===== src/rtl/regfile_pkg.sv =====
// Shared constants and sweep FSM state encoding for the parametrised register file.
package regfile_pkg;
  localparam int DEF_DATA_W = 32;
  localparam int DEF_ADDR_W = 5;

  typedef enum logic {
    ST_IDLE  = 1'b0,
    ST_SWEEP = 1'b1
  } sweep_state_t;
endpackage


===== src/rtl/param_regfile_if.sv =====
// Decode/writeback-facing bus of the register file: read ports, write port, scoreboard, sweep.
interface param_regfile_if import regfile_pkg::*; #(
  parameter int DATA_W = DEF_DATA_W,
  parameter int ADDR_W = DEF_ADDR_W
) ();
  logic              ctrl_writeEnable;
  logic [ADDR_W-1:0] ctrl_writeReg;
  logic [DATA_W-1:0] data_writeReg;
  logic [ADDR_W-1:0] ctrl_readRegA;
  logic [ADDR_W-1:0] ctrl_readRegB;
  logic [DATA_W-1:0] data_readRegA;
  logic [DATA_W-1:0] data_readRegB;
  logic              ctrl_markBusy;
  logic [ADDR_W-1:0] ctrl_busyReg;
  logic              busy_readRegA;
  logic              busy_readRegB;
  logic              ctrl_sweep;
  logic              sweep_active;

  modport master (
    output ctrl_writeEnable, ctrl_writeReg, data_writeReg,
    output ctrl_readRegA, ctrl_readRegB, ctrl_markBusy, ctrl_busyReg, ctrl_sweep,
    input  data_readRegA, data_readRegB, busy_readRegA, busy_readRegB, sweep_active
  );

  modport slave (
    input  ctrl_writeEnable, ctrl_writeReg, data_writeReg,
    input  ctrl_readRegA, ctrl_readRegB, ctrl_markBusy, ctrl_busyReg, ctrl_sweep,
    output data_readRegA, data_readRegB, busy_readRegA, busy_readRegB, sweep_active
  );
endinterface


===== src/rtl/regfile_sweep_fsm.sv =====
// Sweep engine: walks the clear index from 1 to DEPTH-1, one register per cycle.
module regfile_sweep_fsm import regfile_pkg::*; #(
  parameter int ADDR_W = DEF_ADDR_W
) (
  input  logic              i_clk,
  input  logic              i_rst,
  input  logic              i_sweep_req,
  output logic              o_idle,
  output logic              o_sweep_active,
  output logic              o_clr_stb,
  output logic [ADDR_W-1:0] o_clr_idx
);
  localparam logic [ADDR_W-1:0] LAST_IDX  = '1;
  localparam logic [ADDR_W-1:0] FIRST_IDX = ADDR_W'(1);

  sweep_state_t      r_state, w_state_next;
  logic [ADDR_W-1:0] r_cnt, w_cnt_next;

  always_ff @(posedge i_clk or posedge i_rst) begin
    if (i_rst) begin
      r_state <= ST_IDLE;
      r_cnt   <= FIRST_IDX;
    end else begin
      r_state <= w_state_next;
      r_cnt   <= w_cnt_next;
    end
  end

  // Register 0 is hardwired, so the counter never visits index 0.
  always_comb begin
    w_state_next = r_state;
    w_cnt_next   = r_cnt;
    case (r_state)
      ST_IDLE: begin
        if (i_sweep_req) begin
          w_state_next = ST_SWEEP;
          w_cnt_next   = FIRST_IDX;
        end
      end
      ST_SWEEP: begin
        if (r_cnt == LAST_IDX) begin
          w_state_next = ST_IDLE;
          w_cnt_next   = FIRST_IDX;
        end else begin
          w_cnt_next = r_cnt + FIRST_IDX;
        end
      end
      default: begin
        w_state_next = ST_IDLE;
        w_cnt_next   = FIRST_IDX;
      end
    endcase
  end

  assign o_idle         = (r_state == ST_IDLE);
  assign o_sweep_active = (r_state == ST_SWEEP);
  assign o_clr_stb      = (r_state == ST_SWEEP);
  assign o_clr_idx      = r_cnt;
endmodule


===== src/rtl/param_regfile.sv =====
// Parametrised register file with hardwired r0, optional write bypass, busy scoreboard and sweep clear.
module param_regfile import regfile_pkg::*; #(
  parameter int DATA_W = DEF_DATA_W,
  parameter int ADDR_W = DEF_ADDR_W,
  parameter bit BYPASS = 1'b1
) (
  input logic            clock,
  input logic            ctrl_reset,
  param_regfile_if.slave bus
);
  localparam int DEPTH = 2 ** ADDR_W;

  logic              w_idle;
  logic              w_clr_stb;
  logic [ADDR_W-1:0] w_clr_idx;
  logic              w_wr_acc;
  logic              w_mk_acc;
  logic              w_fwd_a, w_fwd_b;
  logic [DATA_W-1:0] w_regs [DEPTH];
  logic              w_busy [DEPTH];

  regfile_sweep_fsm #(.ADDR_W(ADDR_W)) u_sweep_fsm (
    .i_clk          (clock),
    .i_rst          (ctrl_reset),
    .i_sweep_req    (bus.ctrl_sweep),
    .o_idle         (w_idle),
    .o_sweep_active (bus.sweep_active),
    .o_clr_stb      (w_clr_stb),
    .o_clr_idx      (w_clr_idx)
  );

  // Gating on reset keeps the bypass path from leaking write data while reset is held.
  assign w_wr_acc = bus.ctrl_writeEnable && (bus.ctrl_writeReg != '0) && w_idle && !ctrl_reset;
  assign w_mk_acc = bus.ctrl_markBusy && (bus.ctrl_busyReg != '0) && w_idle && !ctrl_reset;

  genvar gi;
  generate
    for (gi = 0; gi < DEPTH; gi++) begin : g_reg
      if (gi == 0) begin : g_zero
        assign w_regs[gi] = '0;
        assign w_busy[gi] = 1'b0;
      end else begin : g_store
        logic [DATA_W-1:0] r_data;
        logic              r_busy;
        logic              w_wr_hit, w_mk_hit, w_clr_hit;

        assign w_wr_hit  = w_wr_acc && (bus.ctrl_writeReg == ADDR_W'(gi));
        assign w_mk_hit  = w_mk_acc && (bus.ctrl_busyReg == ADDR_W'(gi));
        assign w_clr_hit = w_clr_stb && (w_clr_idx == ADDR_W'(gi));

        always_ff @(posedge clock or posedge ctrl_reset) begin
          if (ctrl_reset) begin
            r_data <= '0;
            r_busy <= 1'b0;
          end else if (w_clr_hit) begin
            r_data <= '0;
            r_busy <= 1'b0;
          end else begin
            if (w_wr_hit) r_data <= bus.data_writeReg;
            // A new producer issued alongside the retiring write keeps the register busy.
            if (w_mk_hit)      r_busy <= 1'b1;
            else if (w_wr_hit) r_busy <= 1'b0;
          end
        end

        assign w_regs[gi] = r_data;
        assign w_busy[gi] = r_busy;
      end
    end
  endgenerate

  assign w_fwd_a = BYPASS && w_wr_acc && (bus.ctrl_writeReg == bus.ctrl_readRegA);
  assign w_fwd_b = BYPASS && w_wr_acc && (bus.ctrl_writeReg == bus.ctrl_readRegB);

  assign bus.data_readRegA = w_fwd_a ? bus.data_writeReg : w_regs[bus.ctrl_readRegA];
  assign bus.data_readRegB = w_fwd_b ? bus.data_writeReg : w_regs[bus.ctrl_readRegB];

  assign bus.busy_readRegA = (w_fwd_a && !(w_mk_acc && (bus.ctrl_busyReg == bus.ctrl_readRegA)))
                             ? 1'b0 : w_busy[bus.ctrl_readRegA];
  assign bus.busy_readRegB = (w_fwd_b && !(w_mk_acc && (bus.ctrl_busyReg == bus.ctrl_readRegB)))
                             ? 1'b0 : w_busy[bus.ctrl_readRegB];
endmodule


===== src/flat_wrapper.sv =====
// flat-port wrapper written by rule: the top's interface ports become plain ports
module param_regfile_flat import regfile_pkg::*;
#(
  parameter int DATA_W = DEF_DATA_W,
  parameter int ADDR_W = DEF_ADDR_W,
  parameter bit BYPASS = 1'b1
)
  (clock, ctrl_reset, bus_ctrl_writeEnable, bus_ctrl_writeReg, bus_data_writeReg, bus_ctrl_readRegA, bus_ctrl_readRegB, bus_ctrl_markBusy, bus_ctrl_busyReg, bus_ctrl_sweep, bus_data_readRegA, bus_data_readRegB, bus_busy_readRegA, bus_busy_readRegB, bus_sweep_active);
  param_regfile_if #(.DATA_W(DATA_W), .ADDR_W(ADDR_W)) bus_i ();
  input logic clock;
  input logic ctrl_reset;
  input wire logic [$bits(bus_i.ctrl_writeEnable)-1:0] bus_ctrl_writeEnable;
  input wire logic [$bits(bus_i.ctrl_writeReg)-1:0] bus_ctrl_writeReg;
  input wire logic [$bits(bus_i.data_writeReg)-1:0] bus_data_writeReg;
  input wire logic [$bits(bus_i.ctrl_readRegA)-1:0] bus_ctrl_readRegA;
  input wire logic [$bits(bus_i.ctrl_readRegB)-1:0] bus_ctrl_readRegB;
  input wire logic [$bits(bus_i.ctrl_markBusy)-1:0] bus_ctrl_markBusy;
  input wire logic [$bits(bus_i.ctrl_busyReg)-1:0] bus_ctrl_busyReg;
  input wire logic [$bits(bus_i.ctrl_sweep)-1:0] bus_ctrl_sweep;
  output wire logic [$bits(bus_i.data_readRegA)-1:0] bus_data_readRegA;
  output wire logic [$bits(bus_i.data_readRegB)-1:0] bus_data_readRegB;
  output wire logic [$bits(bus_i.busy_readRegA)-1:0] bus_busy_readRegA;
  output wire logic [$bits(bus_i.busy_readRegB)-1:0] bus_busy_readRegB;
  output wire logic [$bits(bus_i.sweep_active)-1:0] bus_sweep_active;
  assign bus_i.ctrl_writeEnable = bus_ctrl_writeEnable;
  assign bus_i.ctrl_writeReg = bus_ctrl_writeReg;
  assign bus_i.data_writeReg = bus_data_writeReg;
  assign bus_i.ctrl_readRegA = bus_ctrl_readRegA;
  assign bus_i.ctrl_readRegB = bus_ctrl_readRegB;
  assign bus_i.ctrl_markBusy = bus_ctrl_markBusy;
  assign bus_i.ctrl_busyReg = bus_ctrl_busyReg;
  assign bus_i.ctrl_sweep = bus_ctrl_sweep;
  assign bus_data_readRegA = bus_i.data_readRegA;
  assign bus_data_readRegB = bus_i.data_readRegB;
  assign bus_busy_readRegA = bus_i.busy_readRegA;
  assign bus_busy_readRegB = bus_i.busy_readRegB;
  assign bus_sweep_active = bus_i.sweep_active;
  param_regfile #(.DATA_W(DATA_W), .ADDR_W(ADDR_W), .BYPASS(BYPASS)) u_core (.clock(clock), .ctrl_reset(ctrl_reset), .bus(bus_i));
endmodule

===== config.mk =====
export PLATFORM = asap7
export DESIGN_NAME = param_regfile_flat
export DESIGN_NICKNAME = d
export VERILOG_FILES = /design/src/rtl/regfile_pkg.sv /design/src/rtl/param_regfile_if.sv /design/src/rtl/regfile_sweep_fsm.sv /design/src/rtl/param_regfile.sv /design/src/flat_wrapper.sv
export SDC_FILE = /design/constraint.sdc
export NUM_CORES = 2
export LEC_CHECK = 0
export ABC_CLOCK_PERIOD_IN_PS = 3250
export BUFFER_PORTS_ARGS = -buffer_cell BUFx2_ASAP7_75t_R
export CORE_UTILIZATION = 55
export CORNER = BC
export DETAILED_ROUTE_END_ITERATION = 16
export GPL_ROUTABILITY_DRIVEN = 0
export PLACE_DENSITY = 0.76
export RECOVER_POWER = 50
export SLEW_MARGIN = 30
export SYNTH_ARGS = -nofsm -noshare
export SYNTH_HDL_FRONTEND = slang
export SYNTH_HIERARCHICAL = 1
export SYNTH_MINIMUM_KEEP_SIZE = 0
export SYNTH_SLANG_ARGS = --single-unit

===== constraint.sdc =====
# times in ps, capacitances in fF
create_clock -name clock -period 3250 [get_ports clock]
set_clock_uncertainty 15 [all_clocks]
set_input_delay 975 -clock clock [delete_from_list [all_inputs] [get_ports clock]]
set_output_delay 975 -clock clock [all_outputs]
set_load 10 [all_outputs]

==> metrics.cfg <==
[floorplan]
start_util_pct=55.1
die_h_um=43.9
num_io_pins=124
die-area_um2=1930
num_rows=155
core_area_um2=1750
die_x_um=43.9

[critical_path]
crit_arrival_ps=1515
worst_ep_required_time_ps=2260
crit_end=bus_data_readRegA[27]
r2r_cells=6
r2r-end=u_core/g_reg[21].g_store.r_data[23]
startpoint_type=primary input
worstPathCellList=BUFx8, BUFx6f, BUFx3, BUFx16f, BUFx3, OA211x2, OA21x2, OR4x1, AO21x1, AO32x1, BUFx2
worstSetupStartpoint=bus_ctrl_readRegA[0]
r2r_start=u_core/u_sweep_fsm/o_clr_stb
worst-path-max-fanout=108
cp-end-kind=output port
criticalPathCategory=in -> out
cpMaxStageDelayCell=BUFx3
cpMostUsedCell=BUFx3
max_stage_delay_ps=61
ff2ff_setup_slack_ps=2693

[sta]
post-route-period-util_pct=77.1
fmax_mhz=399
worst_slew_pin_slew_ps=391
finalSetupTns_ps=0
finalMaxSlewViolations=188
hold_violations=0
min_period_ps=2505
relSlewSlack_pct=-22.2
setup_slack_ps=745
setup_viol=0
rsz0062_at_grt=no

[power_and_ir_drop]
p_sw_share_pct=39.7
p_comb_share_pct=29.8
p_clk_share_pct=38.7
p_int_w=0.000574
ir_drop_v=0.000991
power_frac_seq_pct=31.6
power.density_nw_per_um2=940
p_leak_nw=536
power_switching_w=0.000378

[detailed_routing]
drt_iter0_drc=3577
drc=0
vias=83200
viasPerCell=10.2
ant_nets=0
wl_per_cell_um=4.15
routed_wl_um=33900
drtPass1Iterations=8

[placed_design]
post-dp-hpwl_um=18800
io_buffers=123
preCtsSetupSlack_ps=820

[run_status]
violations=max-capacitance violations, max-slew violations
outcome=finished with violations

[clocking]
path_clk_slew_ps=15
cts_setup_buffers=0
cts-root-buf=BUFx8
numCtsBuffers=54
cts_buffer_depth=3
clock_latency_ps=88
post_cts_resized=0
ctsHoldBuffers=0
cts_tree=built
clock-sinks=1029
htreeDepth=2

[logic_synthesis]
netlist_top_cells_area=DFFASRHQNx1 (40%), OA211x2 (16%), NAND2x1 (9.9%), AO22x1 (5.6%), BUFx2 (5.1%)
syn-cell-area_um2=967
synth_area_per_cell_um2=0.135
yosys.cell_types.count=37
synth_warnings=34
synth_top_area_share_pct=40.3
ys_ff_latch=1029
yosys.cell_count.top_type=OA211x2
synthArstFlopShare_pct=100
yosysSeqAreaShare_pct=40.3
ys.flop_type=DFFASRHQNx1
synthTopCellsByCount=OA211x2 (1329), NAND2x1 (1092), DFFASRHQNx1 (1029)
synth_area_leader_cell=DFFASRHQNx1
synthesis.instances=7160

[min_path]
hp-class=reg -> reg

[finish]
area_growth_pct=4.70
seq_area_um2=390
multi_input_area_um2=482
layout.nets=7771
diodes=0
fill_cells=8816
drive_gt1_share_pct=28.8

[flow_run]
maxCapViolCount=2

[global_routing]
track_usage_pct=20.0
grt_pass1_vias=67700
overflow=0
grt_max_degree=126
grt_pass1_wl_um=46400

-- power by group through the flow --
stage	Clock [W]	Combinational (W)	Sequential [W]
6_report	0.000368	0.000283	0.000301
5_1_grt	0.000375	0.000285	0.000301
4_1_cts	0.000362	0.000272	0.000301
3_5_place_dp	0	0.000271	0.000308
3_3_place_gp	0	0.000268	0.000308
2_1_floorplan	0	0.000223	0.000306
-- how the worst min path moves through the flow --
stage | startpoint | end | cells after the start
6_report | u_core/g_reg[8].g_store.r_busy | u_core/g_reg[8].g_store.r_busy | 2
5_1_grt | u_core/g_reg[8].g_store.r_busy | u_core/g_reg[8].g_store.r_busy | 2
3_5_place_dp | u_core/g_reg[8].g_store.r_busy | u_core/g_reg[8].g_store.r_busy | 2
4_1_cts | u_core/g_reg[4].g_store.r_busy | u_core/g_reg[4].g_store.r_busy | 2
3_3_place_gp | u_core/g_reg[9].g_store.r_busy | u_core/g_reg[9].g_store.r_busy | 2
2_1_floorplan | u_core/g_reg[5].g_store.r_busy | u_core/g_reg[5].g_store.r_busy | 2
-- placed cells by master, fill, tap and decap left out, types with 3 or more instances in the layout --
cell type    netlist  layout
AOI22x1           68      68
AND3x1            41      41
BUFx6f            15      25
OR3x1            155     155
BUFx3            116      86
XNOR2x2           20      20
BUFx16f            0      65
OR4x1            131     131
INVx5              0       3
OA211x2         1329    1329
OR2x2             49      49
NOR2x1            75      73
AO221x1           66      66
INVx3              0      14
AOI211x1          44      44
NAND2x1         1092    1090
BUFx12             0       9
AO21x1           551     551
NOR2x2             1       3
INVx4              0       5
AND2x2           274     274
BUFx8              0      20
INVx2              6       5
OA21x2            94      94
TIEHIx1            2    1029
AO22x1           416     416
INVx1            723     722
BUFx2            673     156
AO33x2            64      64
DFFASRHQNx1     1029    1029
AND4x1             9       9
AO32x1            95      95
-- routing by layer --
layer  part of all wire [%]  up-vias  global-route usage, %  wire length, um
M3                       47    11500                   39.7            15800
M5                      4.7       75                   5.46             1580
M2                       25    44600                   43.5             8500
M7                    0.059        -                 0.0854               20
M6                     0.24       12                  0.162               80
M4                       23     1394                   10.0             7840
M1                        -    25600                      -                -
-- worst max-delay path: cells and delay by family --
family,cells,cell delay [ps]
AO/OA/AOI/OAI,4,123
AND/OR/NAND/NOR,1,28
buffers and inverters,6,224
-- stage by stage --
stage | instance area [um^2] | total power, W | cells | util (%) | hold WS (ps)
after floorplan | 1010 | 0.000529 | 8187 | - | 32.0
after global placement | 983 | 0.000576 | 8011 | 56.1 | 33.9
after detailed placement | 986 | 0.000579 | 8026 | 56.2 | 34.9
after CTS | 1010 | 0.000935 | 8127 | 57.6 | 35.2
after global routing | 1010 | 0.000962 | 8147 | 57.7 | 36.2
final | 1010 | 0.000952 | 8147 | 57.7 | 34.8
-- layout make-up --
| cell class | count | share of cell area (%) |
|---|---|---|
| tap | 388 | 1.12 |
| clock buffer | 79 | 2.07 |
| timing repair buffer | 285 | 2.84 |
| sequential | 1029 | 38.5 |
| multi-input combinational | 4586 | 47.6 |
| inverter | 729 | 3.16 |
| tie | 1029 | 4.44 |
| clock inverter | 22 | 0.209 |
-- cell families after synthesis --
| group | Yosys count | synth area share (%) |
|---|---|---|
| flops | 1029 | 40.3 |
| xor+xnor | 22 | 0.366 |
| buf+inv | 1543 | 9.80 |
| simple gates | 1833 | 16.9 |
| compound gates | 2731 | 32.6 |
| other cells | 2 | 0.00905 |
-- state kept, by name, indices dropped and copies added, names as in the netlist --
register / cells
u_core/g.g_store.r_data: 992
u_core/u_sweep_fsm/o_clr_idx: 5
u_core/g.g_store.r_busy: 31
u_core/u_sweep_fsm/o_clr_stb: 1
Power figures use the tool's default switching activity.
